### config.mk
export PLATFORM = ihp-sg13g2
export DESIGN_NAME = tile_draw_engine
export DESIGN_NICKNAME = d
export VERILOG_FILES = /design/src/rtl/tile_pkg.sv /design/src/rtl/raster_counter.sv /design/src/rtl/tile_draw_engine.sv
export SDC_FILE = /design/constraint.sdc
export NUM_CORES = 1
export LEC_CHECK = 0
export BUFFER_PORTS_ARGS = -buffer_cell sg13g2_buf_4
export CAP_MARGIN = 10
export CELL_PAD_IN_SITES_DETAIL_PLACEMENT = 0
export CELL_PAD_IN_SITES_GLOBAL_PLACEMENT = 1
export CORE_MARGIN = 17
export CORE_UTILIZATION = 45
export DETAILED_ROUTE_END_ITERATION = 6
export GPL_ROUTABILITY_DRIVEN = 1
export GPL_TIMING_DRIVEN = 1
export HOLD_SLACK_MARGIN = 0.06
export PLACE_DENSITY = 0.79
export SLEW_MARGIN = 20
export SYNTH_ARGS = -nofsm -noshare
export SYNTH_HDL_FRONTEND = slang
export SYNTH_SLANG_ARGS = --single-unit
### constraint.sdc
create_clock -name CLOCK_50 -period 2.15 [get_ports CLOCK_50]
set_input_delay 0.1075 -clock CLOCK_50 [delete_from_list [all_inputs] [get_ports CLOCK_50]]
set_output_delay 0.1075 -clock CLOCK_50 [all_outputs]
set_load 0.005 [all_outputs]
### src/rtl/tile_pkg.sv
// Shared constants, FSM encoding and a small helper for the tile fill engine.
package tile_pkg;

  localparam int TILE_W   = 40;
  localparam int TILE_H   = 30;
  localparam int SCREEN_H = 120;
  localparam int NUM_COLS = 4;

  typedef enum logic [1:0] {
    ST_IDLE = 2'd0,
    ST_DRAW = 2'd1,
    ST_DONE = 2'd2
  } state_e;

  // Row is drawable only when it lies above the bottom edge of the screen.
  function automatic logic row_visible(input logic [7:0] row, input int screen_h);
    return (int'(row) < screen_h);
  endfunction

endpackage

### src/rtl/raster_counter.sv
// Raster-order xc/yc counter; exposes its next-state values so the pixel
// address can be registered in the same cycle the counter moves.
module raster_counter
  import tile_pkg::*;
#(
  parameter int W  = TILE_W,
  parameter int H  = TILE_H,
  parameter int XW = $clog2(W),
  parameter int YW = $clog2(H)
) (
  input  logic          clk_i,
  input  logic          rst_ni,
  input  logic          clr_i,
  input  logic          en_i,
  output logic [XW-1:0] xc_nxt_o,
  output logic [YW-1:0] yc_nxt_o,
  output logic          last_o
);

  logic [XW-1:0] xc_q, xc_d;
  logic [YW-1:0] yc_q, yc_d;

  always_comb begin
    xc_d = xc_q;
    yc_d = yc_q;
    if (clr_i) begin
      xc_d = '0;
      yc_d = '0;
    end else if (en_i) begin
      if (xc_q == XW'(W - 1)) begin
        xc_d = '0;
        yc_d = (yc_q == YW'(H - 1)) ? '0 : yc_q + 1'b1;
      end else begin
        xc_d = xc_q + 1'b1;
      end
    end else begin
      xc_d = xc_q;
      yc_d = yc_q;
    end
  end

  always_ff @(posedge clk_i or negedge rst_ni) begin
    if (!rst_ni) begin
      xc_q <= '0;
      yc_q <= '0;
    end else begin
      xc_q <= xc_d;
      yc_q <= yc_d;
    end
  end

  assign xc_nxt_o = xc_d;
  assign yc_nxt_o = yc_d;
  assign last_o   = (xc_q == XW'(W - 1)) && (yc_q == YW'(H - 1));

endmodule

### src/rtl/tile_draw_engine.sv
// Fills one TILE_W x TILE_H rectangle, one registered pixel per cycle, with
// rows at or below SCREEN_H suppressed but still timed.
module tile_draw_engine
  import tile_pkg::*;
#(
  parameter int TILE_W   = tile_pkg::TILE_W,
  parameter int TILE_H   = tile_pkg::TILE_H,
  parameter int SCREEN_H = tile_pkg::SCREEN_H
) (
  input  logic        CLOCK_50,
  input  logic        resetn,
  input  logic        start,
  input  logic [1:0]  col,
  input  logic [6:0]  y_top,
  input  logic [23:0] color,
  output logic        busy,
  output logic        done,
  output logic [7:0]  VGA_X,
  output logic [6:0]  VGA_Y,
  output logic [23:0] VGA_COLOR,
  output logic        plot
);

  localparam int XW = $clog2(TILE_W);
  localparam int YW = $clog2(TILE_H);

  state_e state_q, state_d;

  logic [1:0]    col_q;
  logic [6:0]    ytop_q;
  logic [23:0]   color_q;
  logic          accept_s, adv_s, last_s;
  logic [XW-1:0] xc_nxt_s;
  logic [YW-1:0] yc_nxt_s;
  logic [1:0]    col_sel_s;
  logic [6:0]    ytop_sel_s;
  logic [23:0]   color_sel_s;
  logic [7:0]    x_nxt_s, y_nxt_s;
  logic [7:0]    vga_x_q;
  logic [6:0]    vga_y_q;
  logic [23:0]   vga_color_q;
  logic          plot_q;

  always_ff @(posedge CLOCK_50 or negedge resetn) begin
    if (!resetn) state_q <= ST_IDLE;
    else         state_q <= state_d;
  end

  always_comb begin
    state_d = state_q;
    case (state_q)
      ST_IDLE: if (start) state_d = ST_DRAW; else state_d = ST_IDLE;
      ST_DRAW: if (last_s) state_d = ST_DONE; else state_d = ST_DRAW;
      ST_DONE: state_d = ST_IDLE;
      default: state_d = ST_IDLE;
    endcase
  end

  always_comb begin
    accept_s = 1'b0;
    adv_s    = 1'b0;
    busy     = 1'b0;
    done     = 1'b0;
    case (state_q)
      ST_IDLE: accept_s = start;
      ST_DRAW: begin
        busy  = 1'b1;
        adv_s = ~last_s;
      end
      ST_DONE: begin
        busy = 1'b1;
        done = 1'b1;
      end
      default: begin
        accept_s = 1'b0;
        adv_s    = 1'b0;
      end
    endcase
  end

  always_ff @(posedge CLOCK_50 or negedge resetn) begin
    if (!resetn) begin
      col_q   <= 2'd0;
      ytop_q  <= 7'd0;
      color_q <= 24'd0;
    end else if (accept_s) begin
      col_q   <= col;
      ytop_q  <= y_top;
      color_q <= color;
    end
  end

  raster_counter #(
    .W (TILE_W),
    .H (TILE_H)
  ) u_raster (
    .clk_i    (CLOCK_50),
    .rst_ni   (resetn),
    .clr_i    (accept_s),
    .en_i     (adv_s),
    .xc_nxt_o (xc_nxt_s),
    .yc_nxt_o (yc_nxt_s),
    .last_o   (last_s)
  );

  // On the accepting edge the live inputs feed pixel (0,0) directly, giving one-cycle latency.
  always_comb begin
    col_sel_s   = accept_s ? col   : col_q;
    ytop_sel_s  = accept_s ? y_top : ytop_q;
    color_sel_s = accept_s ? color : color_q;
    x_nxt_s     = 8'(int'(col_sel_s) * TILE_W) + 8'(xc_nxt_s);
    y_nxt_s     = {1'b0, ytop_sel_s} + 8'(yc_nxt_s);
  end

  always_ff @(posedge CLOCK_50 or negedge resetn) begin
    if (!resetn) begin
      vga_x_q     <= 8'd0;
      vga_y_q     <= 7'd0;
      vga_color_q <= 24'd0;
      plot_q      <= 1'b0;
    end else if (state_d == ST_DRAW) begin
      vga_x_q     <= x_nxt_s;
      vga_y_q     <= y_nxt_s[6:0];
      vga_color_q <= color_sel_s;
      plot_q      <= row_visible(y_nxt_s, SCREEN_H);
    end else begin
      plot_q      <= 1'b0;
    end
  end

  assign VGA_X     = vga_x_q;
  assign VGA_Y     = vga_y_q;
  assign VGA_COLOR = vga_color_q;
  assign plot      = plot_q;

endmodule

# After elaboration in Yosys (flattened, before gate mapping)
# Index checks and enable logic that the tools add are counted.
[totals]
mem_bits_rw = 0
word_cells = 43
romBits = 0
mem_count = 0
latchBits = 0
input_bits = 36
out_inout_bits = 42
regBits = 86
[op_classes]
mux = 18
eq_ne = 5
shifts = 0
div = 0
n_reduce_logical = 3
bitwise_logic = 1
add_sub_neg = 4
order_cmp = 1
n_mul = 1
[op_table]
columns = ["operator", "n"]
rows = [
  ["$mux W24", 1],
  ["$mux W5", 4],
  ["$mux W6", 3],
  ["$add A7 B5 Y8", 1],
  ["$add A8 B6 Y8", 1],
  ["$lt A8 B7 Y1 const B", 1],
  ["$mux W7", 1],
  ["$add A6 B1 Y6 const B", 1],
  ["$eq A6 B6 Y1 const B", 1],
  ["$mux W1", 6],
  ["$add A5 B1 Y5 const B", 1],
  ["$eq A5 B5 Y1 const B", 1],
  ["$mul A2 B3 Y5 const B", 1],
  ["$eq A2 B1 Y1 const B", 2],
  ["$mux W2", 2],
  ["$pmux W2 S2", 1],
  ["$eq A2 B2 Y1 const B", 1],
  ["$logic_not A2 Y1", 1],
  ["$reduce_or A2 Y1", 1],
  ["$logic_and A1 B1 Y1", 1],
  ["$not A1 Y1", 1],
]

# Depth between registers and ports, before layout
# Gate-level depths: netlist of the first run.
[depth]
depth_word = 9
depth_mapped = 12
mapped_depth_nobuf = 12

# By module
# From an unflattened synthesis of the first run, not the netlist that was laid out.
[unflattened]
hier_cells = 354
hier_area_um2 = 7251.9
[modules_own_cells]
columns = ["module", "instances", "seq_area_each_um2", "cells_per_inst", "area_per_inst_um2"]
rows = [
  ["tile_draw_engine", 1, 3674.2, 291, 6215.9],
  ["raster_counter", 1, 538.9, 63, 1036.0],
]

# Least setup slack after synthesis of the first run
# No wires, ideal clock.
[synth_timing]
path_kind = "register -> register"
from = "reg state_q[1]"
to = "reg plot_q (netlist: plot)"
required_ns = 2.012
period_less_slack_ns = 1.825
arrival_time_ns = 1.687
stages_incl_launch_ff = 11
n_path_buf = 0
slack_ns = 0.325
setup_ns = 0.138
path_cell_list = "dfrbpq_1 nand2b_2 nor4_2 nand3_1 o21ai_1 o21ai_1 a21oi_1 mux2_1 a221oi_1 a21oi_1 a221oi_1"
[synth_between]
elab_chain_len = 7
elab_cells_between_ends = 12
cone_classes = "add/sub (1); order compare (1); eq/ne (2); mux (7); reduce/logical (1)"
[synth_lines]
columns = ["element", "line_no", "rtl"]
rows = [
  ["start: declaration", "tile_draw_engine.sv:27", "state_e state_q, state_d;"],
  ["start signal: assignment", "tile_draw_engine.sv:46", "else state_q <= state_d;"],
  ["$eq A2 B1 Y1", "tile_draw_engine.sv:51, tile_draw_engine.sv:64", ""],
  ["$mux W1", "tile_draw_engine.sv:64", "case (state_q)"],
  ["$mux W5", "raster_counter.sv:29", "end else if (en_i) begin"],
  ["$mux W5", "raster_counter.sv:26", "if (clr_i) begin"],
  ["$add A7 B5 Y8", "tile_draw_engine.sv:112", "y_nxt_s = {1'b0, ytop_sel_s} + 8'(yc_nxt_s);"],
  ["$lt A8 B7 Y1", "tile_pkg.sv:17", "return (int'(row) < screen_h);"],
  ["$mux W1 (*)", "tile_draw_engine.sv:121", "end else if (state_d == ST_DRAW) begin"],
  ["end signal: assignment", "tile_draw_engine.sv:125", "plot_q <= row_visible(y_nxt_s, SCREEN_H);"],
  ["end: declaration", "tile_draw_engine.sv:42", "logic plot_q;"],
]
# Every way passes the cells marked *; elsewhere a longest branch is shown, timed or not.
# A chain may end at the register's enable or synchronous reset.

# Worst setup path after layout of the first run
# Same ends and word-level chain as after synthesis.

==> results.md, run 1 <==
* Run status: finished with violations
* Failing checks: fanout limit
* Worst R2R Start: state_q[1]
* Hold Vio Cnt, Final at 0
* Post-route ant nets at 0
* Reg2reg end: plot
* Worst Setup End Kind: flip-flop
* Setup slack, reg-to-reg at 0.14 ns
* Fmax at 497 MHz
* DP Area at 0.00820 mm^2
* CTS Buf Count at 17
* Min-Delay Path Class: in -> reg
* Max Cap Viol at 0
* IO Port Bufs at 77
* Fin Setup TNS at 0 ns
* Layout Cells excl Fill at 491
* Pre-antenna DRT Iters at 4
* First-pass GRT wire length at 20100 um
* Sequential Power Share at 0.590
* Clock Skew at 0.00353 ns
* Clk pin slew, worst setup/hold paths at 0.03 ns
* Top_reg_cell synth: dfrbpq_1
* Critical path required time at 2.34 ns
* Routed wire length at 12800 um
* Cell count after placement at 419
* Vias in the first global route at 3048
* Synth Instances at 320
* DP HPWL at 9620 um
* Share of the synthesized area in the top cell type at 0.609
* WP data arrival at 2.20 ns
* Pin count of the biggest net entering global routing at 17
* Total global-route track usage at 0.0732
* Post-Syn Area at 0.00691 mm^2
* NetSw at 1.10 mW
* Grt ovf at 0
* Hold EP: ytop_q[6]
* Final Wtd Congestion at 0.489
* FF+latch count, synth at 86
* Die width at 158 um
* Crit-path max FO at 6
* Total number of vias at 2796
* Via density at 5.69
* Final nets at 519
* Clock Sinks at 86
* Max rail drop VDD at 20.9 mV
* CTS root buf: buf_4
* Die ar. at 0.0250 mm^2
* Starting Density at 0.463
* Fin crit period at 2.01 ns
* Tapcell count at 0
* Worst slew pin tran at 0.352 ns
* Syn Area/Cell at 21.6 um^2
* Final period util at 0.935
* DRC at 0
* Core Area at 0.0149 mm^2
* Top post-synthesis cells by count: dfrbpq_1 (86), mux2_1 (54), nor2_1 (22)
* Setup-failing EPs final at 0
* Iter 0 DRT Violations at 114
* Distinct cells, synth at 28
* Ant. Diodes at 0
* Leak at 428 nW
* Clk pwr share at 0.183
* Hold wc startpoint: y_top[6]
* DR WL/cell at 26.1 um
* Pwr dens at 583 mW/mm^2
* Worst slew margin at 0.860
* Die height at 158 um
* Slew Limit Fails at 0
* H-tree Lvls at 4
* Ys Warns at 1
* CTS tree: built
* Gate power share at 0.227
* Top post-synthesis cells by area: dfrbpq_1 (61%), mux2_1 (14%), xnor2_1 (3.4%)
* Int Power at 4.31 mW
* Yosys top cell by area: dfrbpq_1
* Sw frac at 0.203
* Critical path launch point type: flip-flop
* Fin area at 0.00928 mm^2
* Post-synthesis sequential area ratio at 0.609
* R2r worst-path depth at 12
* Hold path cells at 3
* Row count at 32
* Worst-skew pair later-pin latency at 0.34 ns
* Share of cells above drive strength 1 at 0.212
* Initial antenna violation count at 0
* Area Growth Syn to Fin at 34.2%
* Maximum buffer depth of the clock tree at 2
* Max-fanout violation count at 1
* IO Count at 78
* Post-synth net total at 356
* WS Path Type: reg -> reg
* Count leader, synth: dfrbpq_1
-- state kept, by name, indices dropped and copies added (netlist names) --
signal / count
ytop_q: 7
state_q: 2
u_raster.yc_q: 5
VGA_Y: 7
col_q: 2
VGA_COLOR: 24
color_q: 24
u_raster.xc_q: 6
plot: 1
VGA_X: 8
-- area by class of cell --
type	instances	area, um^2
fillers	729	5640
clock inverters	10	54.4
inverters	13	72.6
clock buffers	17	392
multi-input cells	210	2570
flip-flops and latches	86	4210
repair buffers	155	1980
-- how the worst max path moves through the flow --
stage / startpoint / end / slack [ns]
6_report: state_q[1] / plot / 0.14
3_3_place_gp: u_raster.xc_q[1] / plot / 0.22
2_1_floorplan: state_q[1] / plot / 0.33
3_5_place_dp: u_raster.xc_q[1] / plot / 0.12
4_1_cts: u_raster.xc_q[1] / plot / 0.06
5_1_grt: u_raster.xc_q[1] / plot / -0.02
-- through the flow --
| step | setup slack [ns] | hold slack [ns] | utilization | total power [mW] |
|---|---|---|---|---|
| after floorplan | 0.325 | 0.193 | - | 3.77 |
| final | 0.139 | 0.0719 | 0.622 | 5.41 |
| after global placement | 0.220 | 0.274 | 0.549 | 4.37 |
| after CTS | 0.0608 | 0.0641 | 0.614 | 5.44 |
| after global routing | -0.0212 | 0.0649 | 0.622 | 5.68 |
| after detailed placement | 0.119 | 0.291 | 0.549 | 4.40 |
-- cells in the final DEF, fill, tap and decap left out, types with 2 or more instances in the layout --
cell           instances
nor4_1                 2
nor2b_1                5
a21oi_1               12
inv_1                 22
mux2_1                54
nand4_1                3
and2_1                11
nor3_1                10
xnor2_1               16
buf_2                  3
or2_1                  3
nand2_1               15
and3_1                 6
dlygate4sd3_1         32
buf_4                 78
a221oi_1               5
buf_8                 16
nand3_1                8
o21ai_1               18
a21o_1                 4
xor2_1                 5
nor2_1                22
a22oi_1                2
a21oi_2                2
dfrbpq_1              86
buf_1                 43
-- power by group through the flow --
stage	logic (mW)	registers, mW	clock network [mW]
floorplan	0.620	3.15	0
CTS	1.23	3.20	1.01
finish	1.23	3.19	0.990
detailed placement	1.19	3.21	0
global placement	1.16	3.20	0
global route	1.36	3.24	1.08
-- what timing repair did --
| item | CTS | global route |
|---|---|---|
| endpoints found under the setup margin | 0 | 3 |
| gates resized for setup | 0 | 3 |
| setup buffers | 0 | 13 |
| hold buffers | 32 | 0 |
| endpoints found under the hold margin | 41 | 0 |
-- worst max-delay path, stage by stage, from the launching register on --
cell	delay [ns]
dfrbpq_1	0.21
nand2b_2	0.15
nor4_2	0.14
buf_2	0.13
nand3_1	0.13
o21ai_1	0.16
o21ai_1	0.14
a21oi_2	0.10
mux2_1	0.18
a221oi_1	0.21
buf_1	0.12
nor2_1	0.03
a221oi_1	0.14
-- logic make-up (layout without fill, tap and decap cells) --
family,Yosys count,after routing,synth area share
simple gates,92,92,0.119
compound gates,43,43,0.0638
xor+xnor,21,21,0.0441
mux,54,54,0.142
flops,86,86,0.609
buf+inv,24,195,0.0220
-- metal layers --
metal / global-route usage / wire (um)
Metal4: 0 / 128
Metal2: 0.189 / 7280
Metal3: 0.112 / 5390
Metal5: 0 / 0
No activity file was read; power rests on OpenSTA's default activity.
==> inputs of run 2 (changes only) <==
--- a/config.mk
+++ b/config.mk
@@ -9,7 +9,7 @@
 export CAP_MARGIN = 10
 export CELL_PAD_IN_SITES_DETAIL_PLACEMENT = 0
 export CELL_PAD_IN_SITES_GLOBAL_PLACEMENT = 1
-export CORE_MARGIN = 17
+export CORE_MARGIN = 20
 export CORE_UTILIZATION = 45
 export DETAILED_ROUTE_END_ITERATION = 6
 export GPL_ROUTABILITY_DRIVEN = 1
==> results.md, run 2 (synthesis results as in run 1) <==
* Failing checks: fanout limit
* Area Growth Syn to Fin at 33.4%
* DRC at 0 (unchanged)
* Initial antenna violation count at 0 (unchanged)
* First-pass GRT wire length at 20400 um (+1.4%)
* IO Port Bufs at 77 (unchanged)
* CTS root buf: buf_4
* Grt ovf at 0 (unchanged)
* Max rail drop VDD at 11.1 mV (-47%)
* Final nets at 511 (-1.5%)
* IO Count at 78 (unchanged)
* Max Cap Viol at 0 (unchanged)
* Fin crit period at 1.96 ns (-0.0492 ns)
* Min-Delay Path Class: in -> reg
* DP Area at 0.00820 mm^2 (unchanged)
* Slew Limit Fails at 0 (unchanged)
* Worst slew pin tran at 0.366 ns (+0.0147 ns)
* DP HPWL at 9570 um (-0.53%)
* Hold wc startpoint: y_top[5]
* Pwr dens at 584 mW/mm^2 (+0.10%)
* Crit-path max FO at 5 (-1)
* Vias in the first global route at 3051 (+0.098%)
* R2r worst-path depth at 13 (+1)
* Crit-path slowest cell: dfrbpq_1
* Clock Sinks at 86 (unchanged)
* H-tree Lvls at 4 (unchanged)
* Fmax at 510 MHz (+2.5%)
* CTS tree: built
* Tapcell count at 0 (unchanged)
* Die width at 164 um (+3.8%)
* Sw frac at 0.201 (-0.00221)
* Setup-failing EPs final at 0 (unchanged)
* CTS Buf Count at 17 (unchanged)
* Layout Utilization at 0.618 (-0.00377)
* Clk pin slew, worst setup/hold paths at 0.03 ns (about the same)
* Post-route ant nets at 0 (unchanged)
* Critical path required time at 2.34 ns (about the same)
* Worst-skew pair later-pin latency at 0.33 ns (about the same)
* Ant. Diodes at 0 (unchanged)
* Final period util at 0.912 (-0.0229)
* CP startpoint: u_raster.xc_q[2]
* WS Path Type: reg -> reg
* Int Power at 4.30 mW (-0.23%)
* Clk pwr share at 0.183 (about the same)
* Die height at 164 um (+3.8%)
* Final Wtd Congestion at 0.496 (+1.3%)
* Worst R2R Start: u_raster.xc_q[2]
* Gate power share at 0.226 (about the same)
* Sequential Power Share at 0.591 (about the same)
* Total global-route track usage at 0.0676 (-0.00556)
* Fin area at 0.00922 mm^2 (-0.61%)
* Pre-antenna DRT Iters at 4 (unchanged)
* Share of cells above drive strength 1 at 0.209 (-0.00270)
* Critical path's largest stage delay at 0.20 ns (about the same)
* Hold path cells at 4 (+1)
* DR WL/cell at 26.6 um (+1.9%)
* Commonest non-fill, non-tap cells in the layout: dfrbpq_1 (86), buf_4 (78), mux2_1 (54), dlygate4sd3_1 (34), buf_1 (33)
* Total number of vias at 2788 (-0.29%)
* Starting Density at 0.463 (unchanged)
* Pin count of the biggest net entering global routing at 17 (unchanged)
* Fin Setup TNS at 0 ns (unchanged)
* Via density at 5.77 (+1.4%)
* Run status: finished with violations
* Worst slew margin at 0.854 (-0.00587)
* Die ar. at 0.0269 mm^2 (+7.7%)
* Core Area at 0.0149 mm^2 (unchanged)
* Hold Vio Cnt, Final at 0 (unchanged)
* Resized cells post-CTS at 0 (unchanged)
* Routed wire length at 12800 um (+0.26%)
* Maximum buffer depth of the clock tree at 2 (unchanged)
* Critical path launch point type: flip-flop
* Max-fanout violation count at 1 (unchanged)
* Row count at 32 (unchanged)
* Worst Setup End Kind: flip-flop
* Clock Skew at 0.00749 ns (+0.00396 ns)
* Iter 0 DRT Violations at 126 (+11%)
* Commonest non-fill, non-tap cell in the layout: dfrbpq_1
* Cells along the critical path: nand3_1 > nor4_2 > buf_2 > nand4_1 > xnor2_1 > nand2_1 > inv_2 > xnor2_1 > nor2_1 > mux2_1 > a221oi_1 > a21oi_1 > a221oi_1
* NetSw at 1.08 mW (-1.6%)
* Leak at 436 nW (+2.0%)
* WP data arrival at 2.16 ns (-0.04 ns)
==> run 2: cell count changes in the layout (fill, tap and decap cells not counted), sizes merged <==
cell	previous run	this run
dlygate4sd3	32	34
buf	140	130
==> run 2: routing by layer <==
metal,wire (um),share of wire,vias to the layer above,global-route usage
Metal1,-,-,1501,-
Metal2,7390,0.58,1254,0.178
Metal3,5250,0.41,33,0.100
Metal4,192,0.015,0,0.00223
Metal5,0,0,-,0
==> run 2: critical path, delay by kind of cell, from the launching register on <==
| family | cells | cell delay [ns] |
|---|---|---|
| multiplexers | 1 | 0.13 |
| flip-flops | 1 | 0.20 |
| AND/OR/NAND/NOR | 5 | 0.61 |
| XOR/XNOR | 2 | 0.28 |
| buffers and inverters | 2 | 0.19 |
| AO/OA/AOI/OAI | 3 | 0.41 |
==> run 2: timing repair <==
action / CTS / global route
setup endpoints to repair: 0 / 3
setup buffers: 0 / 3
hold buffers: 34 / 0
hold endpoints to repair: 39 / 0
==> run 2: final timing paths <==
path                            endpoint  slack (ns)
min in group asynchronous  VGA_COLOR[19]        0.35
hold / removal                 ytop_q[5]        0.09
setup / recovery                    plot        0.19
hold reg to reg                 VGA_Y[2]        0.29
setup reg to reg                    plot        0.19
max in group asynchronous   VGA_COLOR[3]        1.14
==> run 2: final cells by class <==
| cell class | count | area (um^2) |
|---|---|---|
| Fill cell | 709 | 5700 |
| Sequential cell | 86 | 4210 |
| Multi-Input combinational cell | 210 | 2550 |
| Timing Repair Buffer | 147 | 1940 |
| Clock buffer | 17 | 392 |
| Inverter | 13 | 72.6 |
| Clock inverter | 10 | 54.4 |
==> run 2: power by group through the flow <==
stage	clock, mW	sequential (mW)	combinational [mW]
after global routing	1.06	3.23	1.35
final	0.983	3.18	1.22
after detailed placement	0	3.21	1.19
after floorplan	0	3.15	0.620
after CTS	1.00	3.19	1.24
after global placement	0	3.20	1.17
==> run 2: per-stage QoR <==
step                      total power [mW]  worst slack (ns)  hold WS (ns)  std cells
after CTS                             5.43             0.122        0.0755        480
final                                 5.39             0.189        0.0851        483
after global routing                  5.65           -0.0122        0.0791        483
after floorplan                       3.77             0.325         0.193        320
after global placement                4.37             0.203         0.274        419
after detailed placement              4.40             0.148         0.280        419
==> inputs of run 3 (changes only) <==
--- a/config.mk
+++ b/config.mk
@@ -7,7 +7,7 @@
 export LEC_CHECK = 0
 export BUFFER_PORTS_ARGS = -buffer_cell sg13g2_buf_4
 export CAP_MARGIN = 10
-export CELL_PAD_IN_SITES_DETAIL_PLACEMENT = 0
+export CELL_PAD_IN_SITES_DETAIL_PLACEMENT = 1
 export CELL_PAD_IN_SITES_GLOBAL_PLACEMENT = 1
 export CORE_MARGIN = 20
 export CORE_UTILIZATION = 45
==> results.md, run 3 (synthesis results as in run 1) <==
* Final nets at 515 (+0.78%)
* Max-fanout violation count at 1 (unchanged)
* Clock Sinks at 86 (unchanged)
* Highest metal used: Metal4
* Max rail drop VDD at 6.72 mV (-39%)
* Die width at 164 um (unchanged)
* Critical path launch point type: flip-flop
* Grt ovf at 0 (unchanged)
* Slew Limit Fails at 0 (unchanged)
* Final period util at 0.938 (+0.0253)
* DP HPWL at 10300 um (+7.7%)
* Leak at 385 nW (-12%)
* Setup-failing EPs final at 0 (unchanged)
* Row count at 32 (unchanged)
* Routed wire length at 14200 um (+10%)
* Hold Vio Cnt, Final at 0 (unchanged)
* Layout Cells excl Fill at 487 (+0.83%)
* Max Cap Viol at 0 (unchanged)
* Fin Setup TNS at 0 ns (unchanged)
* IO Port Bufs at 77 (unchanged)
* Crit-path max FO at 5 (unchanged)
* Final Wtd Congestion at 0.496 (unchanged)
* Hold WS at 0.0964 ns (+0.0113 ns)
* WS Path Type: reg -> reg
* Fmax at 496 MHz (-2.7%)
* Failing checks: fanout limit
* Pre-antenna DRT Iters at 4 (unchanged)
* Initial antenna violation count at 0 (unchanged)
* Metal3 wire length at 5500 um (+4.7%)
* Commonest non-fill, non-tap cells in the layout: dfrbpq_1 (86), buf_4 (78), mux2_1 (54), buf_1 (39), dlygate4sd3_1 (32)
* CTS root buf: buf_4
* Iter 0 DRT Violations at 142 (+13%)
* Critical path required time at 2.35 ns (about the same)
* Via density at 5.88 (+1.9%)
* Fin area at 0.00925 mm^2 (+0.30%)
* WP data arrival at 2.21 ns (+0.05 ns)
* Metal4 Wirelength at 113 um (-41%)
* # fillers at 871 (+23%)
* Post-Place Worst Slack at 0.134 ns (-0.0143 ns)
* Vias in the first global route at 3157 (+3.5%)
* Clk pin slew, worst setup/hold paths at 0.04 ns (about the same)
* Clock Skew at 0.00428 ns (-0.00321 ns)
* Core Area at 0.0149 mm^2 (unchanged)
* Worst-skew pair later-pin latency at 0.34 ns (about the same)
* Worst slew margin at 0.855 (+0.000912)
* DR WL/cell at 29.1 um (+9.5%)
* Fin crit period at 2.02 ns (+0.0543 ns)
* Share of cells above drive strength 1 at 0.214 (+0.00444)
* Worst Setup End Kind: flip-flop
* Min-Delay Path Class: in -> reg
* Area Growth Syn to Fin at 33.7%
* Commonest non-fill, non-tap cell in the layout: dfrbpq_1
* Worst slew pin tran at 0.364 ns (-0.00229 ns)
* Starting Density at 0.463 (unchanged)
* Layout Utilization at 0.620 (+0.00182)
* Final worst slack at 0.134 ns (-0.0543 ns)
* Total number of vias at 2865 (+2.8%)
* Total global-route track usage at 0.0727 (+0.00512)
* CTS tree: built
* Post-route ant nets at 0 (unchanged)
* IO Count at 78 (unchanged)
* Metal2 Wirelength at 8550 um (+16%)
* Maximum buffer depth of the clock tree at 2 (unchanged)
* Pwr dens at 589 mW/mm^2 (+0.84%)
* Pin count of the biggest net entering global routing at 17 (unchanged)
* DP Area at 0.00820 mm^2 (unchanged)
* Tapcell count at 0 (unchanged)
* Cell count after placement at 419 (unchanged)
* CTS Buf Count at 17 (unchanged)
* Die height at 164 um (unchanged)
* H-tree Lvls at 4 (unchanged)
* Ant. Diodes at 0 (unchanged)
* DRC at 0 (unchanged)
* Die ar. at 0.0269 mm^2 (unchanged)
* Total power at 5.45 mW (+1.1%)
* First-pass GRT wire length at 21900 um (+7.0%)
* Run status: finished with violations
-- run 3: final timing paths --
check / slack [ns] / from / to / cells after the start
max reg2reg: 0.13 / u_raster.xc_q[2] / plot / 11
max: 0.13 / u_raster.xc_q[2] / plot / 11
max in group asynchronous: 1.12 / resetn / VGA_COLOR[12] / 5
min reg2reg: 0.29 / VGA_Y[2] / VGA_Y[2] / 2
min in group asynchronous: 0.36 / resetn / VGA_COLOR[19] / 2
min: 0.1 / y_top[6] / ytop_q[6] / 3
-- run 3: routing by layer --
layer / GRT usage / up-vias
Metal1: - / 1507
Metal3: 0.101 / 24
Metal4: 0.000857 / 0
Metal2: 0.201 / 1334
Metal5: 0 / -
-- run 3: worst max-delay path, stage by stage, from the launching register on --
cell and delay, ns:
dfrbpq_1 0.21, nand3_1 0.16, nor4_2 0.16, buf_2 0.13, nand3_1 0.15, and3_1 0.14, o21ai_1 0.18, a21oi_2 0.12
xnor2_1 0.15, a221oi_1 0.22, a21oi_1 0.11, a221oi_1 0.15
-- run 3: area by class of cell --
cell class | instances | area, um^2 | share of cell area
sequential | 86 | 4210 | 0.456
multi-input combinational | 210 | 2570 | 0.277
timing repair buffer | 151 | 1950 | 0.211
clock buffer | 17 | 392 | 0.0424
inverter | 13 | 72.6 | 0.00785
clock inverter | 10 | 54.4 | 0.00589
-- run 3: what timing repair did --
action,in CTS,in global routing
hold endpoints to repair,37,0
gates resized for setup,0,3
setup buffers,0,9
hold buffers,32,0
endpoints found under the setup margin,0,3
-- run 3: power breakdown --
group	total (mW)	switching [mW]	internal [mW]
Sequential	3.19	0.219	2.97
Combinational	1.26	0.499	0.761
Clock	0.995	0.420	0.575
